## config.mk

```make
export PLATFORM = ihp-sg13g2
export DESIGN_NAME = gray_seq_ctrl
export DESIGN_NICKNAME = d
export VERILOG_FILES = /design/src/rtl/gray_seq_pkg.sv /design/src/rtl/gray_enc.sv /design/src/rtl/gray_seq_ctrl.sv
export SDC_FILE = /design/constraint.sdc
export NUM_CORES = 1
export LEC_CHECK = 0
export ABC_AREA = 1
export BUFFER_PORTS_ARGS = -buffer_cell sg13g2_buf_2
export CORE_AREA = 20 20 83 86
export CTS_CLUSTER_SIZE = 8
export DETAILED_ROUTE_END_ITERATION = 8
export DIE_AREA = 0 0 103 106
export PLACE_DENSITY_LB_ADDON = 0.25
export SLEW_MARGIN = 20
export SYNTH_ARGS = -nofsm -noshare
export SYNTH_HDL_FRONTEND = slang
export SYNTH_HIERARCHICAL = 1
export SYNTH_SLANG_ARGS = --single-unit
```

## constraint.sdc

```tcl
create_clock -name clk -period 2.5 [get_ports clk]
set_input_delay 0.25 -clock clk [delete_from_list [all_inputs] [get_ports clk]]
set_output_delay 0.25 -clock clk [all_outputs]
set_load 0.005 [all_outputs]
```

## src/rtl/gray_seq_pkg.sv

```systemverilog
// Shared state and command encodings for the Gray-code sequencer.
package gray_seq_pkg;

  typedef enum logic [1:0] {
    ST_IDLE = 2'd0,
    ST_RUN  = 2'd1,
    ST_HOLD = 2'd2,
    ST_DONE = 2'd3
  } state_e;

  typedef enum logic [1:0] {
    OP_LOAD  = 2'b00,
    OP_START = 2'b01,
    OP_PAUSE = 2'b10,
    OP_CLEAR = 2'b11
  } op_e;

  function automatic logic state_is_busy(input state_e st);
    return (st == ST_RUN) || (st == ST_HOLD);
  endfunction

endpackage

```

## src/rtl/gray_enc.sv

```systemverilog
// Combinational binary-to-Gray converter.
module gray_enc #(
  parameter int WIDTH = 4
) (
  input  logic [WIDTH-1:0] bin,
  output logic [WIDTH-1:0] gray
);

  always_comb begin
    gray = bin ^ (bin >> 1);
  end

endmodule

```

## src/rtl/gray_seq_ctrl.sv

```systemverilog
// Command-driven sequencer: counts 0..limit in binary and publishes a registered Gray code.
module gray_seq_ctrl
  import gray_seq_pkg::*;
#(
  parameter int WIDTH = 4
) (
  input  logic             clk,
  input  logic             reset,
  input  logic             cmd_valid,
  output logic             cmd_ready,
  input  logic [1:0]       cmd_op,
  input  logic [WIDTH-1:0] cmd_limit,
  output logic [WIDTH-1:0] gray_out,
  output logic             busy,
  output logic             done,
  output logic             cmd_err
);

  state_e           state_q, state_d;
  logic [WIDTH-1:0] bin_q, bin_d;
  logic [WIDTH-1:0] limit_q, limit_d;
  logic [WIDTH-1:0] gray_q, gray_d;
  logic             busy_q, busy_d;
  logic             done_q, done_d;
  logic             err_q, err_d;
  logic             ready_q, ready_d;

  logic             accept;
  op_e              op;

  assign op     = op_e'(cmd_op);
  assign accept = cmd_valid && ready_q;

  gray_enc #(.WIDTH(WIDTH)) u_gray_enc (
    .bin  (bin_d),
    .gray (gray_d)
  );

  always_comb begin
    state_d = state_q;
    bin_d   = bin_q;
    limit_d = limit_q;
    done_d  = 1'b0;
    err_d   = 1'b0;
    ready_d = 1'b1;

    unique case (state_q)
      ST_IDLE: begin
        if (accept) begin
          unique case (op)
            OP_LOAD:  limit_d = cmd_limit;
            OP_START: begin
              bin_d   = '0;
              state_d = ST_RUN;
            end
            OP_PAUSE: ;
            OP_CLEAR: bin_d = '0;
          endcase
        end
      end

      ST_RUN: begin
        // CLEAR beats PAUSE beats the terminal-count check; LOAD only flags an error.
        if (accept && op == OP_CLEAR) begin
          state_d = ST_IDLE;
          bin_d   = '0;
        end else if (accept && op == OP_PAUSE) begin
          state_d = ST_HOLD;
        end else if (bin_q == limit_q) begin
          state_d = ST_DONE;
          done_d  = 1'b1;
        end else begin
          bin_d = bin_q + WIDTH'(1);
        end
        if (accept && op == OP_LOAD) begin
          err_d = 1'b1;
        end
      end

      ST_HOLD: begin
        if (accept) begin
          unique case (op)
            OP_LOAD:  err_d = 1'b1;
            OP_START: state_d = ST_RUN;
            OP_PAUSE: ;
            OP_CLEAR: begin
              state_d = ST_IDLE;
              bin_d   = '0;
            end
          endcase
        end
      end

      ST_DONE: begin
        if (accept) begin
          unique case (op)
            OP_LOAD:  limit_d = cmd_limit;
            OP_START: begin
              bin_d   = '0;
              state_d = ST_RUN;
            end
            OP_PAUSE: ;
            OP_CLEAR: begin
              state_d = ST_IDLE;
              bin_d   = '0;
            end
          endcase
        end
      end

      default: begin
        state_d = ST_IDLE;
        bin_d   = '0;
      end
    endcase

    busy_d = state_is_busy(state_d);
  end

  always_ff @(posedge clk) begin
    if (!reset) begin
      state_q <= ST_IDLE;
      bin_q   <= '0;
      limit_q <= '1;
      gray_q  <= '0;
      busy_q  <= 1'b0;
      done_q  <= 1'b0;
      err_q   <= 1'b0;
      ready_q <= 1'b0;
    end else begin
      state_q <= state_d;
      bin_q   <= bin_d;
      limit_q <= limit_d;
      gray_q  <= gray_d;
      busy_q  <= busy_d;
      done_q  <= done_d;
      err_q   <= err_d;
      ready_q <= ready_d;
    end
  end

  assign cmd_ready = ready_q;
  assign gray_out  = gray_q;
  assign busy      = busy_q;
  assign done      = done_q;
  assign cmd_err   = err_q;

endmodule

```

## ihp-sg13g2_excerpts/config.mk

```make
# Excerpt of ihp-sg13g2/config.mk
# A value set with ?= is a default, which the design's own settings replace.
export DONT_USE_CELLS += \
sg13g2_lgcp_1 \
sg13g2_sighold \
sg13g2_slgcp_1 \
sg13g2_dfrbp_2
export IO_PLACER_V ?= Metal2
export IO_PLACER_H ?= Metal3
export MIN_ROUTING_LAYER    ?= Metal2
export MAX_ROUTING_LAYER    ?= Metal5
```

## ihp-sg13g2_excerpts/tech.lef

```lef
# Excerpt of ihp-sg13g2/lef/sg13g2_tech.lef
LAYER Metal1
  TYPE ROUTING ;
  DIRECTION HORIZONTAL ;
  PITCH 0.42 ;
  WIDTH 0.16 ;
END Metal1
LAYER Metal2
  TYPE ROUTING ;
  DIRECTION VERTICAL ;
  PITCH 0.48 ;
  WIDTH 0.20 ;
END Metal2
LAYER Metal3
  TYPE ROUTING ;
  DIRECTION HORIZONTAL ;
  PITCH 0.42 ;
  WIDTH 0.20 ;
END Metal3
LAYER Metal4
  TYPE ROUTING ;
  DIRECTION VERTICAL ;
  PITCH 0.48 ;
  WIDTH 0.20 ;
END Metal4
LAYER Metal5
  TYPE ROUTING ;
  DIRECTION HORIZONTAL ;
  PITCH 0.42 ;
  WIDTH 0.20 ;
END Metal5
# Excerpt of ihp-sg13g2/lef/sg13g2_stdcell.lef
SITE CoreSite
  CLASS CORE ;
  SIZE 0.48 BY 3.78 ;
END CoreSite
```

## ihp-sg13g2_excerpts/setRC.tcl

```tcl
# Excerpt of ihp-sg13g2/setRC.tcl
# Resistance in kohm and capacitance in pF, per um of wire. Final timing uses extracted values instead.
set_layer_rc -layer Metal2 -resistance 2.53519E-03 -capacitance 1.69121E-04
set_layer_rc -layer Metal3 -resistance 1.54329E-03 -capacitance 1.82832E-04
set_layer_rc -layer Metal4 -resistance 6.31424E-04 -capacitance 1.66454E-04
set_layer_rc -layer Metal5 -resistance 6.84051E-04 -capacitance 8.57431E-05
set_wire_rc -signal -resistance 2.07259E-03 -capacitance 1.73072E-04
set_wire_rc -clock -resistance 2.48603E-03 -capacitance 1.44812E-04
```

## ihp-sg13g2_excerpts/cells.lib

```liberty
/* An excerpt, not the whole library; the values are those that the flow read. Cells: for some kinds
   of gate, the type with the most instances after synthesis of run 1. It also covers part of the
   worst setup path after synthesis of run 1. Some of that path's arcs have their delay table, in
   full. The other tables are samples, cut to their first index points. Other cells, attributes and
   tables are omitted. */
/* ihp-sg13g2/lib/sg13g2_stdcell_typ_1p20V_25C.lib */
library (sg13g2_stdcell_typ_1p20V_25C) {
  delay_model : table_lookup;
  capacitive_load_unit (1,pf);
  leakage_power_unit : "1pW";
  time_unit : "1ns";
  voltage_unit : "1V";
  nom_temperature : 25;
  nom_voltage : 1.2;
  operating_conditions (sg13g2_stdcell_typ_1p20V_25C) {
    process : 1;
    temperature : 25;
    voltage : 1.2;
  }
  power_lut_template (POWER_7x7ds1) {
    variable_1 : input_transition_time;
    variable_2 : total_output_net_capacitance;
  }
  lu_table_template (TIMING_DELAY_7x7ds1) {
    variable_1 : input_net_transition;
    variable_2 : total_output_net_capacitance;
  }
  power_lut_template (passive_POWER_7x1ds1) {
    variable_1 : input_transition_time;
  }
  cell (sg13g2_dfrbpq_1) {
    area : 48.9888;
    cell_leakage_power : 510.516;
    pin (Q) {
      direction : "output";
      function : "IQ";
    }
    pin (CLK) {
      direction : "input";
      capacitance : 0.00276968;
      internal_power () {
        rise_power (passive_POWER_7x1ds1) {
          index_1 ("0.0186, 0.0966");
          values ( \
            "0.0110468, 0.0106605" \
          );
        }
      }
    }
    pin (D) {
      direction : "input";
      capacitance : 0.00141962;
    }
    pin (RESET_B) {
      direction : "input";
      capacitance : 0.00508666;
    }
    ff (IQ,IQN) {
      clear : "RESET_B'";
      clocked_on : "CLK";
      next_state : "D";
    }
  }
  cell (sg13g2_inv_1) {
    area : 5.4432;
    cell_leakage_power : 63.0032;
    pin (Y) {
      direction : "output";
      function : "!(A)";
      timing () {
        related_pin : "A";
        timing_sense : negative_unate;
        timing_type : combinational;
        cell_fall (TIMING_DELAY_7x7ds1) {
          index_1 ("0.0186, 0.0966, 0.174, 0.3294, 0.6408, 1.263, 2.5074");
          index_2 ("0.001, 0.0234, 0.039, 0.0648, 0.108, 0.18, 0.3");
          values ( \
            "0.0198838, 0.0721482, 0.106608, 0.163526, 0.258838, 0.417664, 0.68239", \
            "0.0396842, 0.11785, 0.155482, 0.21366, 0.309006, 0.467732, 0.732414", \
            "0.0504068, 0.151895, 0.196172, 0.259858, 0.357974, 0.517016, 0.781368", \
            "0.0639681, 0.20284, 0.259958, 0.33725, 0.447722, 0.613551, 0.87889", \
            "0.0825663, 0.278092, 0.355484, 0.457674, 0.59548, 0.788178, 1.07181", \
            "0.10692, 0.382434, 0.493138, 0.633677, 0.820791, 1.06594, 1.40599", \
            "0.138582, 0.518518, 0.678865, 0.883179, 1.1421, 1.4823, 1.92415" \
          );
        }
      }
      internal_power () {
        related_pin : "A";
        rise_power (POWER_7x7ds1) {
          index_1 ("0.0186, 0.0966, 0.174");
          index_2 ("0.001, 0.0234");
          values ( \
            "0.00151837, 0.00195253", \
            "0.00151792, 0.00171085", \
            "0.0017014, 0.00165515" \
          );
        }
      }
    }
    pin (A) {
      direction : "input";
      capacitance : 0.00286745;
    }
  }
  cell (sg13g2_nand2_1) {
    area : 7.2576;
    cell_leakage_power : 81.2456;
    pin (Y) {
      direction : "output";
      function : "!(A*B)";
      timing () {
        related_pin : "B";
        timing_sense : negative_unate;
        timing_type : combinational;
        cell_rise (TIMING_DELAY_7x7ds1) {
          index_1 ("0.0186, 0.0966, 0.174, 0.3294, 0.6408, 1.263, 2.5074");
          index_2 ("0.001, 0.0234, 0.039, 0.0648, 0.108, 0.18, 0.3");
          values ( \
            "0.0264791, 0.090237, 0.133536, 0.204924, 0.324401, 0.523744, 0.855106", \
            "0.0522366, 0.133473, 0.178013, 0.249646, 0.36911, 0.568743, 0.899858", \
            "0.0659379, 0.1681, 0.217453, 0.29175, 0.411651, 0.610547, 0.942475", \
            "0.0840519, 0.222351, 0.284003, 0.369849, 0.497313, 0.699015, 1.03054", \
            "0.106256, 0.301444, 0.384298, 0.495999, 0.649235, 0.869541, 1.20945", \
            "0.131124, 0.403961, 0.522651, 0.673976, 0.877915, 1.15026, 1.53505", \
            "0.154918, 0.530652, 0.699457, 0.919187, 1.20134, 1.57142, 2.06205" \
          );
        }
      }
    }
    pin (A) {
      direction : "input";
      capacitance : 0.00288593;
    }
    pin (B) {
      direction : "input";
      capacitance : 0.00297812;
    }
  }
  cell (sg13g2_o21ai_1) {
    area : 9.072;
    cell_leakage_power : 126.64;
    pin (Y) {
      direction : "output";
      function : "!((A1+A2)*B1)";
    }
    pin (A1) {
      direction : "input";
      capacitance : 0.00337155;
    }
    pin (A2) {
      direction : "input";
      capacitance : 0.0033406;
    }
    pin (B1) {
      direction : "input";
      capacitance : 0.00320963;
    }
  }
}
```

-- Word-level counts from Yosys, hierarchy flattened
Cells that the tools add are included.
- bits in registers: 18
- input port bits: 9
- word-level logic and storage cells: 55
- reductions and logical operators: 12
- equality and inequality tests: 9
- bitwise gates (word level): 3
- add/subtract/negate cells: 1
- mux-type cells: 22
- operators by type and width (cell ; count):
    $mux 4 ; 7
    $mux 2 ; 6
    $pmux 4 s3 ; 1
    $eq 2x2->1 const B ; 5
    $eq 2x1->1 const B ; 3
    $pmux 2 s3 ; 1
    $reduce_or 2->1 ; 3
    $mux 1 ; 5
    $add 4x1->4 const B ; 1
    $eq 4x4->1 ; 1
    $logic_and 1x1->1 ; 4
    $logic_not 2->1 ; 2
    $pmux 2 s2 ; 1
    $reduce_or 4->1 ; 1
    $xor 4x3->4 ; 1
    $reduce_and 3->1 ; 1
    $not 1->1 ; 2
    $pmux 1 s2 ; 1
    $logic_or 1x1->1 ; 1

-- Depth between registers and ports, before layout
Gate-level depths: netlist of run 1.
- word-level depth: 7
- depth in mapped cells: 12
- mapped depth without buffers: 12

-- Modules after synthesis
Netlist of run 1, hierarchy kept.
- by module, submodules not included (module ; instances ; cells an instance ; area an instance (sq um)):
    gray_seq_ctrl ; 1 ; 103 ; 1587.6
    gray_enc ; 1 ; 4 ; 50.8

-- Worst setup path after synthesis of run 1
Ideal clock, no wire load.
- path kind: input to register
- start: input cmd_op[1]
- end: register gray_q[1] (netlist: gray_out[1])
- arrival time: 990 ps
- library setup time: 116 ps
- cell stages on the path: 10
- path slack: 1395 ps
- required time: 2384 ps
- cell sequence: nand3_1 nor2_2 nor2_1 o21ai_1 o21ai_1 nand2_1 nand2_1 xor2_1 nand2_1 inv_1
- longest elaborated chain between the ends: 6
- elaborated cells between the ends (all ways): 14
- those cells by class: eq/ne (3); mux (7); bitwise (1); reduce/logical (3)
- ends and longest elaborated chain (element ; RTL line ; source):
    from (decl) ; gray_seq_ctrl.sv:11 ; input logic [1:0] cmd_op,
    $eq 2x2->1, or another cell as far along ; n/a ;
    $reduce_or 2->1 (no line) or $logic_and 1x1->1 (tied branches) ; n/a ;
    $mux 4 (on tied branches) ; gray_seq_ctrl.sv:50, gray_seq_ctrl.sv:96, gray_seq_ctrl.sv:67 ;
    $mux 4 (on tied branches) ; gray_seq_ctrl.sv:95, gray_seq_ctrl.sv:64 ;
    $pmux 4 s3 (*) ; gray_seq_ctrl.sv:47 ; unique case (state_q)
    named net bin_d[1] ; gray_seq_ctrl.sv:20 ; logic [WIDTH-1:0] bin_q, bin_d;
    $xor 4x3->4 (*) ; gray_enc.sv:10 ; gray = bin ^ (bin >> 1);
    named net gray_d[1] ; gray_seq_ctrl.sv:22 ; logic [WIDTH-1:0] gray_q, gray_d;
    to (signal assigned) ; gray_seq_ctrl.sv:134 ; gray_q <= gray_d;
    to (decl) ; gray_seq_ctrl.sv:22 ;
Mark *: on every way through the listed nets, which the timed path passes. The rest lies on a longest branch.
A chain may end at the register's enable or synchronous reset.

-- Worst setup path after layout of run 1
- start: register bin_q[1]
- end: register gray_q[2] (netlist: gray_out[2])
- longest elaborated chain between the ends: 6
- elaborated cells between the ends (all ways): 7
- those cells by class: add/sub (1); eq/ne (1); mux (4); bitwise (1)
- ends and longest elaborated chain (element ; RTL line ; source):
    from (decl) ; gray_seq_ctrl.sv:20 ;
    from (signal assigned) ; gray_seq_ctrl.sv:132 ; bin_q <= bin_d;
    $add 4x1->4 or $eq 4x4->1 (tied branches) ; gray_seq_ctrl.sv:73, gray_seq_ctrl.sv:69 ;
    $mux 4 (*) ; gray_seq_ctrl.sv:69 ; end else if (bin_q == limit_q) begin
    $mux 4 (*) ; gray_seq_ctrl.sv:67 ; end else if (accept && op == OP_PAUSE) begin
    $mux 4 (*) ; gray_seq_ctrl.sv:64 ; if (accept && op == OP_CLEAR) begin
    $pmux 4 s3 (*) ; gray_seq_ctrl.sv:47 ;
    named net bin_d[2] ; gray_seq_ctrl.sv:20 ;
    $xor 4x3->4 (*) ; gray_enc.sv:10 ;
    named net gray_d[2] ; gray_seq_ctrl.sv:22 ;
Marked as above.

-- Use of the excerpt's cells after synthesis of run 1
- instances and area (cell ; count ; area (sq um)):
    inv_1 ; 20 ; 108.9
    dfrbpq_1 ; 18 ; 881.8
    nand2_1 ; 14 ; 101.6
    o21ai_1 ; 11 ; 99.8
    other types (17) ; 44 ; 446.3
    all cells ; 107 ; 1638.4

-- Cell delays on the worst setup path before layout of run 1
Ideal clock, no wire load.
- path kind: input to register
- input arrival: 0.2500 ns
- arc by arc (cell ; pins ; edges ; input transition (ns) ; output load (pF) ; cell delay (ns)):
    nand3_1 ; C -> Y ; rise -> fall ; 0.0000 ; 0.0169 ; 0.1461
    nor2_2 ; B -> Y ; fall -> rise ; 0.1613 ; 0.0088 ; 0.0941
    nor2_1 ; B -> Y ; rise -> fall ; 0.0779 ; 0.0061 ; 0.0541
    o21ai_1 ; B1 -> Y ; fall -> rise ; 0.0414 ; 0.0064 ; 0.0532
    o21ai_1 ; B1 -> Y ; rise -> fall ; 0.1006 ; 0.0060 ; 0.0773
    nand2_1 ; A -> Y ; fall -> rise ; 0.0603 ; 0.0059 ; 0.0506
    nand2_1 ; A -> Y ; rise -> fall ; 0.0443 ; 0.0114 ; 0.0840
    xor2_1 ; A -> X ; fall -> fall ; 0.0786 ; 0.0029 ; 0.1151
    nand2_1 ; B -> Y ; fall -> rise ; 0.0452 ; 0.0029 ; 0.0412
    inv_1 ; A -> Y ; rise -> fall ; 0.0307 ; 0.0014 ; 0.0240
- arrival time: 0.9897 ns
- required time: 2.3845 ns
- path slack: 1.3948 ns

==> key figures, run 1 <==
Power
  – Static leakage: about 120 nW
  – PwrDens: about 280 mW/mm2
  – Power, Total: between 0.5 and 0.6 mW
  – Maximum vdd ir drop: between 2 and 3 mV

Synth
  – Area fraction of the dominant cell type after synthesis: a little over half
  – Post-synthesis xor/xnor area fraction: 6.20%
  – Post-Syn Area: between 0.0015 and 0.002 mm2
  – Multiplexer area fraction after synthesis: 0%
  – Largest area contributor in the netlist: dfrbpq_1
  – Simple-gate area share of the yosys netlist: 20.9%
  – Synth Warn #: 4
  – Post-Synthesis Cells: ~110
  – Main area contributors after synthesis: dfrbpq_1, inv_1, nand2_1
  – Post-synthesis compound-gate area fraction: a little over a tenth
  – Avg Synthesized Cell Area: 15.3 um2
  – Largest family of logic cells by synthesized area: simple AND/OR/NAND/NOR gates
  – Register bit total from synthesis: 18
  – Post-synth cell types: 21
  – Sequential share of the synthesized area: a little over half

STA
  – Fin crit share: between 40% and 50%
  – Unrepaired setup endpoints after global routing: no
  – Setup_tns: 0 ns
  – Fin. max-slew vios: 0
  – Worst Clk Skew: roughly 0.0045 ns
  – Worst slew pin tran: approximately 0.19 ns
  – Final-report hold violation count: 0
  – Max-fanout violation count: 0
  – # setup viols final: 0
  – Period minus WS final: ~1.2 ns
  – Setup ws final: ~1.3 ns
  – Worst rel slew slack: 92.5%
  – Max Fclk: between 800 and 900 MHz

Route
  – WL Metal2: ~1.4 mm
  – DRC: 0
  – Vias per cell: between 4 and 5
  – Metal4 routed WL: slightly above 60 um
  – WL final: approximately 2.5 mm
  – First DRT Iteration DRCs: 37
  – DR vias: 682
  – Avg WL per Cell: 17.0 um
  – WL Metal3: 996 um
  – Antenna Nets Post-Route: 0
  – Detailed-router iteration count before antenna repair: 4
  – Highest routed layer: Metal4

Placement
  – Placed standard-cell area: 0.00190 mm2
  – Post-Place Worst Slack: between 1 and 1.5 ns
  – Hpwl dp: around 2.1 mm
  – Port-buffer cells: 16
  – GP Congestion: between 0.4 and 0.5

Critical path
  – Critical R2R Launch: bin_q[1]
  – CP Cell Sequence: xnor2_1, nand2_2, nor2_2, nor3_2, nand3_1, nand2_1, nand2_1, o21ai_1, inv_1, xor2_1, nand2_1, inv_1
  – Critical path class: flop to flop
  – CP peak stage delay: ~0.23 ns
  – Worst setup EP type: flop
  – Req. time, crit path: between 2 and 3 ns
  – Critical path arrival: approximately 1.3 ns
  – Crit path max fanout: 5
  – Slowest CP cell: dfrbpq_1
  – Reg-to-reg endpoint: gray_out[2]
  – CP dominant cell by count: nand2_1
  – CP Launch Type: flop
  – R2R setup slack: 1.29 ns
  – R2R depth: 12

Floorplan
  – Rows: 16
  – # IOs: 17
  – Die height: 106 um
  – Die ar.: roughly 0.011 mm2
  – Initial Util: between 40% and 50%
  – Core area: 0.00377 mm2
  – Die Span X: just over 100 um
  – Tap cells: 0

Worst hold path
  – Hold Path End: cmd_ready
  – Hold path depth: 1
  – Hold Path Origin: reset
  – Worst Hold Class: primary input to flop

Final layout
  – Layout area overhead: 19.4%
  – Antenna cells: 0
  – Commonest non-fill, non-tap cell in the layout: inv_1
  – Final nets: around 160
  – Most frequent cells in the layout: inv_1, buf_2, dfrbpq_1, tiehi, nand2_1
  – Design Area, Final: a little under 0.002 mm2
  – Share of post-route cells with drive strength above 1: between 20% and 30%

Clock network
  – # hold bufs at CTS: 0
  – Root Buffer: buf_2
  – Post-CTS Setup Bufs: 0
  – Post-CTS sizing: 0
  – H-Tree Depth: 2
  – CTS sink cnt: 18
  – CTS tree: done
  – Clock-pin transition on the worst setup and hold timing paths: roughly 0.050 ns
  – CTS Buf Count: 5
  – Longest Clk Path Bufs: 2
  – Clk Latency, worst-skew pair: 0.18 ns

Global route
  – Gr usage total: 3.71%
  – Total gr overflow: 0
  – Initial antenna violation count: 0
  – Vias in the first global route: just over 700
  – First-pass GRT wire length: roughly 4.2 mm
  – Largest net degree at the start of global routing: 9

Run status
  – Status: finished, final reports clean

Flow run
  – Max-cap check violation count: 0
## how the worst max path moves through the flow
stage | start | end
after floorplan | cmd_op[1] | gray_out[1]
after global placement | cmd_op[1] | gray_out[1]
after detailed placement | cmd_op[1] | gray_out[2]
after CTS | bin_q[1] | gray_out[2]
after global routing | bin_q[1] | gray_out[2]
final | bin_q[1] | gray_out[2]
## sequential cells by signal, indices dropped and copies added, names as in the netlist
register	flops
bin_q	4
busy	1
cmd_err	1
cmd_ready	1
done	1
gray_out	4
limit_q	4
state_q	2
## final cells by class
type	count	area [um2]
inverters	21	116
flip-flops and latches	18	882
fillers	236	1820
multi-input cells	65	619
clock buffers	5	45.4
tie cells	18	131
clock inverters	2	10.9
repair buffers	17	152
## cells by family (layout without fill, tap and decap cells)
kind of cell / count (synthesis) / count (layout)
AND/OR/NAND/NOR: 39 / 39
AO/OA/AOI/OAI: 19 / 19
flip-flops: 18 / 18
XOR/XNOR: 7 / 7
buffers and inverters: 23 / 45
other: 1 / 18
## routing by layer
metal | global-route usage, % | vias up
Metal5 | 0 | -
Metal4 | 0 | 0
Metal3 | 5.30 | 7
Metal2 | 10.3 | 271
Metal1 | - | 404
## report_power, final
part / switching (mW) / internal [mW] / total, mW
combinational: 0.0290 / 0.0189 / 0.0480
sequential: 0.00394 / 0.393 / 0.397
clock: 0.0607 / 0.0421 / 0.103
## critical path: cells and delay by family (launching register included)
kind | cells | cell delay [ns]
xor+xnor | 2 | 0.21
buf+inv | 2 | 0.11
flops | 1 | 0.23
compound gates | 1 | 0.07
simple gates | 7 | 0.48
## synthesized netlist by cell type
cell and instances:
and3_1 1, nand3_1 3, nor2b_2 1, tiehi 1, nand3b_1 1, nand2_2 2, nor4_1 1, dfrbpq_1 18
a21oi_1 7, o21ai_1 11, xor2_1 3, nor2_1 9, nor2_2 4, inv_2 1, nor3_1 2, inv_1 20
a22oi_1 1, buf_1 2, nand2_1 14, xnor2_1 4, nor3_2 1
## per-stage QoR
stage          hold slack, ns  utilization, %  std cells
6_report                0.202            51.8        146
3_5_place_dp            0.312            50.3        139
4_1_cts                 0.193            51.8        146
3_3_place_gp            0.302            50.3        139
2_1_floorplan           0.282               -        124
5_1_grt                 0.186            51.8        146
(Power assumes the default switching activity.)
==> inputs of run 2 (changes only) <==
ABC_AREA = 0   (was 1)
clock period = 1.12 ns   (was 2.5 ns; I/O delays follow)
==> run 2 against run 1 <==
  * The flow now finishes with violations (negative setup slack)
  * Power rose by 120%
  * Synthesized cell count fell by 1.9%
  * Final area rose by 15%
  * Sequential share of layout area fell by 5.5 points
  * Via count rose by 26%
  * Maximum frequency rose by 4.6%
  * Largest cell class unchanged
  * Highest routed layer unchanged
==> key figures, run 2 <==
Run status
  – Status: complete, but fails checks
  – Failing checks: negative setup slack

Synth
  – Commonest cells in the netlist: dfrbpq_1, and2_1, o21ai_1
  – Post-synthesis compound-gate area fraction: 10.4% (-0.19 points)
  – Post-Synthesis Cells: 105 (-1.9%)
  – Simple-gate area share of the yosys netlist: 26.9% (+6.0 points)
  – Largest family of logic cells by synthesized area: simple AND/OR/NAND/NOR gates
  – Avg Synthesized Cell Area: 16.4 um2 (+7.0%)
  – Post-synthesis xor/xnor area fraction: 6.75% (+0.55 points)
  – Sequential share of the synthesized area: 51.3% (-2.6 points)
  – Register bit total from synthesis: 18 (unchanged)
  – Post-synth cell types: 25 (+19%)
  – Main area contributors after synthesis: dfrbpq_1, and2_1, o21ai_1
  – Top-count cell post-synth: dfrbpq_1
  – Multiplexer area fraction after synthesis: 1.05% (+1.1 points)
  – Ys flop type: dfrbpq_1
  – Largest area contributor in the netlist: dfrbpq_1
  – Area fraction of the dominant cell type after synthesis: 51.3% (-2.6 points)
  – Synth Warn #: 4 (unchanged)
  – Post-Syn Area: 0.00172 mm2 (+5.0%)

Power
  – Reg power frac: 72.7% (+0.2 points)
  – Power, Total: 1.19 mW (+120%)
  – PwrDens: 528 mW/mm2 (+89%)
  – Internal: 0.992 mW (+120%)
  – Static leakage: 105 nW (-11%)
  – Maximum vdd ir drop: 4.91 mV (+86%)
  – Switch Pwr: 0.200 mW (+110%)
  – Power share of the clock group: 20.4% (+1.6 points)
  – Comb pwr share: 6.9% (-1.9 points)
  – Sw frac: 16.8% (-0.29 points)

Floorplan
  – Core area: 0.00377 mm2 (unchanged)
  – Initial Util: 45.6% (+2.2 points)
  – Die Span X: 103 um (unchanged)
  – Die height: 106 um (unchanged)
  – Tap cells: 0 (unchanged)
  – Rows: 16 (unchanged)
  – Die ar.: 0.0109 mm2 (unchanged)
  – # IOs: 17 (unchanged)

STA
  – Fin. max-slew vios: 0 (unchanged)
  – Max-fanout violation count: 0 (unchanged)
  – Worst rel slew slack: 92.2% (-0.26 points)
  – Unrepaired setup endpoints after global routing: yes
  – Final-report hold violation count: 0 (unchanged)
  – Fin Hold WS: 0.0926 ns (-0.109 ns)
  – Fin crit share: 103% (+55 points)
  – Worst Clk Skew: 0.00940 ns (+0.00486 ns)
  – Period minus WS final: 1.16 ns (-0.0535 ns)
  – Worst slew pin tran: 0.195 ns (+0.00644 ns)
  – Max Fclk: 865 MHz (+4.6%)
  – # setup viols final: 3 (+3)
  – Setup ws final: -0.0358 ns (-1.33 ns)

Placement
  – Hpwl dp: 2.34 mm (+13%)
  – Port-buffer cells: 16 (unchanged)
  – GP Congestion: 0.489 (+0.93%)

Clock network
  – # hold bufs at CTS: 0 (unchanged)
  – CTS Buf Count: 5 (unchanged)
  – H-Tree Depth: 2 (unchanged)
  – CTS sink cnt: 18 (unchanged)
  – Longest Clk Path Bufs: 2 (unchanged)
  – Clock-pin transition on the worst setup and hold timing paths: 0.06 ns (about the same)
  – Clk Latency, worst-skew pair: 0.20 ns (+0.02 ns)
  – Root Buffer: buf_2
  – CTS tree: done

Route
  – DRC: 0 (unchanged)
  – Antenna Nets Post-Route: 0 (unchanged)
  – First DRT Iteration DRCs: 29 (-22%)
  – Vias per cell: 5.13 (+9.7%)
  – Avg WL per Cell: 19.0 um (+12%)
  – DR vias: 856 (+26%)
  – Detailed-router iteration count before antenna repair: 4 (unchanged)
  – WL final: 3.18 mm (+28%)

Final layout
  – Share of post-route cells with drive strength above 1: 24.0% (+3.4 points)
  – Commonest non-fill, non-tap cell in the layout: buf_2
  – Reg area: 893 um2 (+1.2%)
  – Final nets: 176 (+14%)
  – FILL cells: 212 (-10%)
  – Layout area overhead: 31.1%
  – Area used by multi-input combinational logic: 793 um2 (+28%)
  – Antenna cells: 0 (unchanged)
  – Most frequent cells in the layout: buf_2, tiehi, buf_1, dfrbpq_1

Critical path
  – Crit path max fanout: 5 (unchanged)
  – Critical path class: flop to flop
  – Req. time, crit path: 1.20 ns (-1.37 ns)
  – Worst setup EP type: flop
  – Critical path arrival: 1.24 ns (-0.04 ns)
  – CP Launch Type: flop

Global route
  – Gr usage total: 4.65% (+0.94 points)
  – Total gr overflow: 0 (unchanged)
  – Vias in the first global route: 869 (+22%)
  – First-pass GRT wire length: 5.28 mm (+26%)
  – Largest net degree at the start of global routing: 9 (unchanged)
  – Initial antenna violation count: 0 (unchanged)

Flow run
  – Max-cap check violation count: 0 (unchanged)

Worst hold path
  – Worst Hold Class: primary input to flop
-- run 2: cell count changes in the layout (fill, tap and decap cells not counted), moves of 5 or more --
cell | before | now
buf_2 | 21 | 26
inv_1 | 22 | 8
dfrbpq_1 | 18 | 12
nor2b_1 | 0 | 6
buf_1 | 1 | 18
and2_1 | 0 | 11
nand2_1 | 14 | 4
dfrbpq_2 | 0 | 6
-- run 2: final timing paths --
check | from | end | slack (ns) | cells after the start
min | reset | state_q[0] | 0.09 | 2
max | cmd_ready | gray_out[2] | -0.04 | 7
min reg2reg | limit_q[3] | limit_q[3] | 0.35 | 2
max reg2reg | cmd_ready | gray_out[2] | -0.04 | 7
-- run 2: final cells by class --
class / instances / area share (%)
flip-flops and latches: 18 / 39.6
repair buffers: 41 / 15.5
tie cells: 18 / 5.79
multi-input cells: 77 / 35.2
inverters: 6 / 1.45
clock inverters: 2 / 0.483
clock buffers: 5 / 2.01
-- run 2: power groups by stage --
| stage | clock (mW) | combinational (mW) | sequential [mW] |
|---|---|---|---|
| finish | 0.243 | 0.0822 | 0.866 |
| CTS | 0.255 | 0.0786 | 0.865 |
| detailed placement | 0 | 0.0769 | 0.877 |
| global placement | 0 | 0.0753 | 0.877 |
| floorplan | 0 | 0.0400 | 0.878 |
| global route | 0.277 | 0.0934 | 0.866 |
-- run 2: cells by family (layout without fill, tap and decap cells) --
kind of cell,count (synthesis),count (layout)
buffers and inverters,9,54
other,1,18
muxes,1,1
and+or+nand+nor,49,49
xor gates and xnor gates,8,8
DFF,18,18
AOI/OAI and AO/OA,19,19
-- run 2: worst max-delay path, cell delays in order, from the launching register on --
cell      delay, ns
dfrbpq_2       0.22
nand3_1        0.12
o21ai_1        0.21
nor2_2         0.08
mux2_1         0.16
nand2_2        0.07
xor2_1         0.11
and2_1         0.09
-- run 2: repair_timing --
item,in CTS,in global routing
setup buffers,3,3
setup endpoints to repair,5,13
resized for setup,7,8
pin swaps,7,8
-- run 2: metal layers --
| metal | wire length, um | track usage, % | up-vias | part of all wire [%] |
|---|---|---|---|---|
| Metal5 | 0 | 0 | - | 0 |
| Metal4 | 184 | 0.460 | 0 | 5.8 |
| Metal3 | 1190 | 6.35 | 35 | 37 |
| Metal2 | 1810 | 12.9 | 344 | 57 |
| Metal1 | - | - | 477 | - |
-- run 2: stage by stage --
step	setup TNS, ns	cell area (um2)	std cells	utilization (%)	worst slack, ns
after detailed placement	-0.0216	2120	154	56.1	-0.00995
after global placement	0	2120	154	56.1	0.0214
final	-0.0379	2260	167	59.8	-0.0358
after CTS	-0.00754	2210	164	58.6	-0.00754
after global routing	-0.578	2260	167	59.8	-0.111
after floorplan	0	1840	122	-	0.0331
==> inputs of run 3 (changes only) <==
CORE_AREA = unset   (was 20 20 83 86)
CORE_MARGIN = 24   (was unset)
CORE_UTILIZATION = 27   (was unset)
DIE_AREA = unset   (was 0 0 103 106)
==> run 3 against run 2 <==
  * The run still ends with negative setup slack unresolved
  * Sequential power is 0.6% higher
  * Die area grew 50%
  * Maximum frequency is 1.1% higher
  * First-iteration DRC count is 90% higher
  * Clock skew is 0.0082 ns lower
  * Critical path type unchanged
  * Critical endpoint is now gray_out[1]
  * Largest power group unchanged
==> key figures, run 3 (synthesis results as in run 2) <==
Placement
  – Post-Place Worst Slack: -0.00556 ns (+0.00439 ns)
  – Port-buffer cells: 16 (unchanged)
  – GP Congestion: 0.463 (-5.2%)
  – Hpwl dp: 2.45 mm (+4.8%)

Route
  – First DRT Iteration DRCs: 55 (+90%)
  – DR vias: 892 (+4.2%)
  – WL final: 3.32 mm (+4.6%)
  – Avg WL per Cell: 19.3 um (+1.5%)
  – Vias per cell: 5.19 (+1.2%)
  – Antenna Nets Post-Route: 0 (unchanged)
  – DRC: 0 (unchanged)
  – Detailed-router iteration count before antenna repair: 4 (unchanged)

STA
  – Worst Clk Skew: 0.00117 ns (-0.00823 ns)
  – Worst slew pin tran: 0.206 ns (+0.0118 ns)
  – Unrepaired setup endpoints after global routing: yes
  – Fin. max-slew vios: 0 (unchanged)
  – # setup viols final: 2 (-1)
  – Fin crit share: 102% (-1.2 points)
  – Period minus WS final: 1.14 ns (-0.0129 ns)
  – Worst rel slew slack: 91.8% (-0.47 points)
  – Final-report hold violation count: 0 (unchanged)
  – Max Fclk: 875 MHz (+1.1%)
  – Setup ws final: -0.0229 ns (+0.0129 ns)
  – Max-fanout violation count: 0 (unchanged)

Clock network
  – Root Buffer: buf_4
  – Longest Clk Path Bufs: 2 (unchanged)
  – H-Tree Depth: 2 (unchanged)
  – Clk Latency, worst-skew pair: 0.19 ns (about the same)
  – CTS sink cnt: 18 (unchanged)
  – CTS Buf Count: 5 (unchanged)
  – CTS tree: done
  – Clock-pin transition on the worst setup and hold timing paths: 0.04 ns (-0.02 ns)

Final layout
  – FILL cells: 416 (+96%)
  – Commonest non-fill, non-tap cell in the layout: buf_1
  – Layout area overhead: 35.5%
  – Area used by multi-input combinational logic: 809 um2 (+2.1%)
  – Antenna cells: 0 (unchanged)
  – Share of post-route cells with drive strength above 1: 23.8% (-0.11 points)
  – Most frequent cells in the layout: buf_1, tiehi, buf_2
  – Core Util, Final: 38.7% (-21 points)
  – Final nets: 181 (+2.8%)
  – Reg area: 894 um2 (+0.20%)

Critical path
  – Buf/Inv on CP: 1 (+1)
  – Req. time, crit path: 1.20 ns (about the same)
  – CP Cell Sequence: xnor2_1, nand4_1, buf_1, nand3b_1, a22oi_1, xor2_1, and2_1
  – Slowest CP cell: nand4_1
  – R2R depth: 7 (unchanged)
  – CP Launch Type: flop
  – Critical path arrival: 1.22 ns (-0.02 ns)
  – Critical path class: flop to flop
  – CP startpoint: bin_q[2]
  – Critical path's top delay family: simple AND/OR/NAND/NOR gates
  – Crit path max fanout: 3 (-2)
  – Critical R2R Launch: bin_q[2]
  – Crit. path cell count: 7 (unchanged)
  – CP peak stage delay: 0.23 ns (about the same)
  – Worst setup EP type: flop

Global route
  – Metal4 Track Usage GR: 0% (-0.46 points)
  – Metal2 global-route usage: 7.31% (-5.6 points)
  – Gr usage total: 2.90% (-1.8 points)
  – First-pass GRT wire length: 5.06 mm (-4.2%)
  – Largest net degree at the start of global routing: 9 (unchanged)
  – Vias in the first global route: 874 (+0.58%)
  – Grt peak-use layer: Metal2
  – GR Util Metal3: 4.60% (-1.8 points)
  – Initial antenna violation count: 0 (unchanged)
  – Total gr overflow: 0 (unchanged)

Run status
  – Status: complete, but fails checks
  – Failing checks: negative setup slack

Floorplan
  – Die height: 128 um (+21%)
  – Initial Util: 28.6% (-17 points)
  – Die Span X: 128 um (+24%)
  – Core area: 0.00602 mm2 (+60%)
  – # IOs: 17 (unchanged)
  – Rows: 20 (+4)
  – Die ar.: 0.0163 mm2 (+50%)
  – Tap cells: 0 (unchanged)

Worst hold path
  – Hold Path Origin: reset
  – Hold path depth: 2 (unchanged)
  – Worst Hold Class: primary input to flop

Power
  – Static leakage: 235 nW (+120%)
  – Maximum vdd ir drop: 4.33 mV (-12%)
  – PwrDens: 546 mW/mm2 (+3.4%)

Flow run
  – Max-cap check violation count: 0 (unchanged)
run 3: cell types whose count changed in the layout (fill, tap and decap cells not counted), sizes merged:
cell,previous run,this run
buf,46,51
run 3: report_power, final:
group	switching (mW)	internal (mW)	total, mW
logic	0.0493	0.0397	0.0890
clock network	0.144	0.169	0.314
registers	0.00438	0.866	0.871
run 3: cell type report:
type,count,share of cell area [%]
inverter,6,1.40
clock buffer,5,3.11
tie,18,5.60
timing repair buffer,46,16.3
multi-input combinational,77,34.7
clock inverter,2,0.467
sequential,18,38.4
run 3: repair_timing:
item,CTS,global route
gates cloned,0,0
pin swaps,4,19
gates resized for setup,2,14
setup endpoints to repair,3,12
endpoints found under the hold margin,0,0
setup buffers,1,9
hold buffers,0,0
run 3: path summary, 6_finish.rpt:
check | end | slack (ns)
worst max-delay path | gray_out[1] | -0.02
worst min register to register | limit_q[0] | 0.34
worst min-delay path | state_q[0] | 0.11
worst max register to register | gray_out[1] | -0.02
run 3: per-stage QoR:
step	power [mW]	instance area, um2	instances	setup TNS [ns]	hold slack, ns
3_5_place_dp	0.955	2120	155	-0.00914	0.304
3_3_place_gp	0.954	2120	155	-0.0100	0.300
5_1_grt	1.32	2330	172	-0.360	0.104
4_1_cts	1.27	2220	163	0	0.103
6_report	1.27	2330	172	-0.0449	0.107
2_1_floorplan	0.918	1840	122	0	0.144
run 3: per-layer routing:
layer	share of wire, %	wire, um
Metal2	56	1870
Metal4	1.9	62
Metal5	0	0
Metal3	42	1400
run 3: worst register-to-register path, stage by stage (launching register included):
cell and delay, ns:
dfrbpq_1 0.19, xnor2_1 0.11, nand4_1 0.23, buf_1 0.12
nand3b_1 0.05, a22oi_1 0.12, xor2_1 0.13, and2_1 0.08
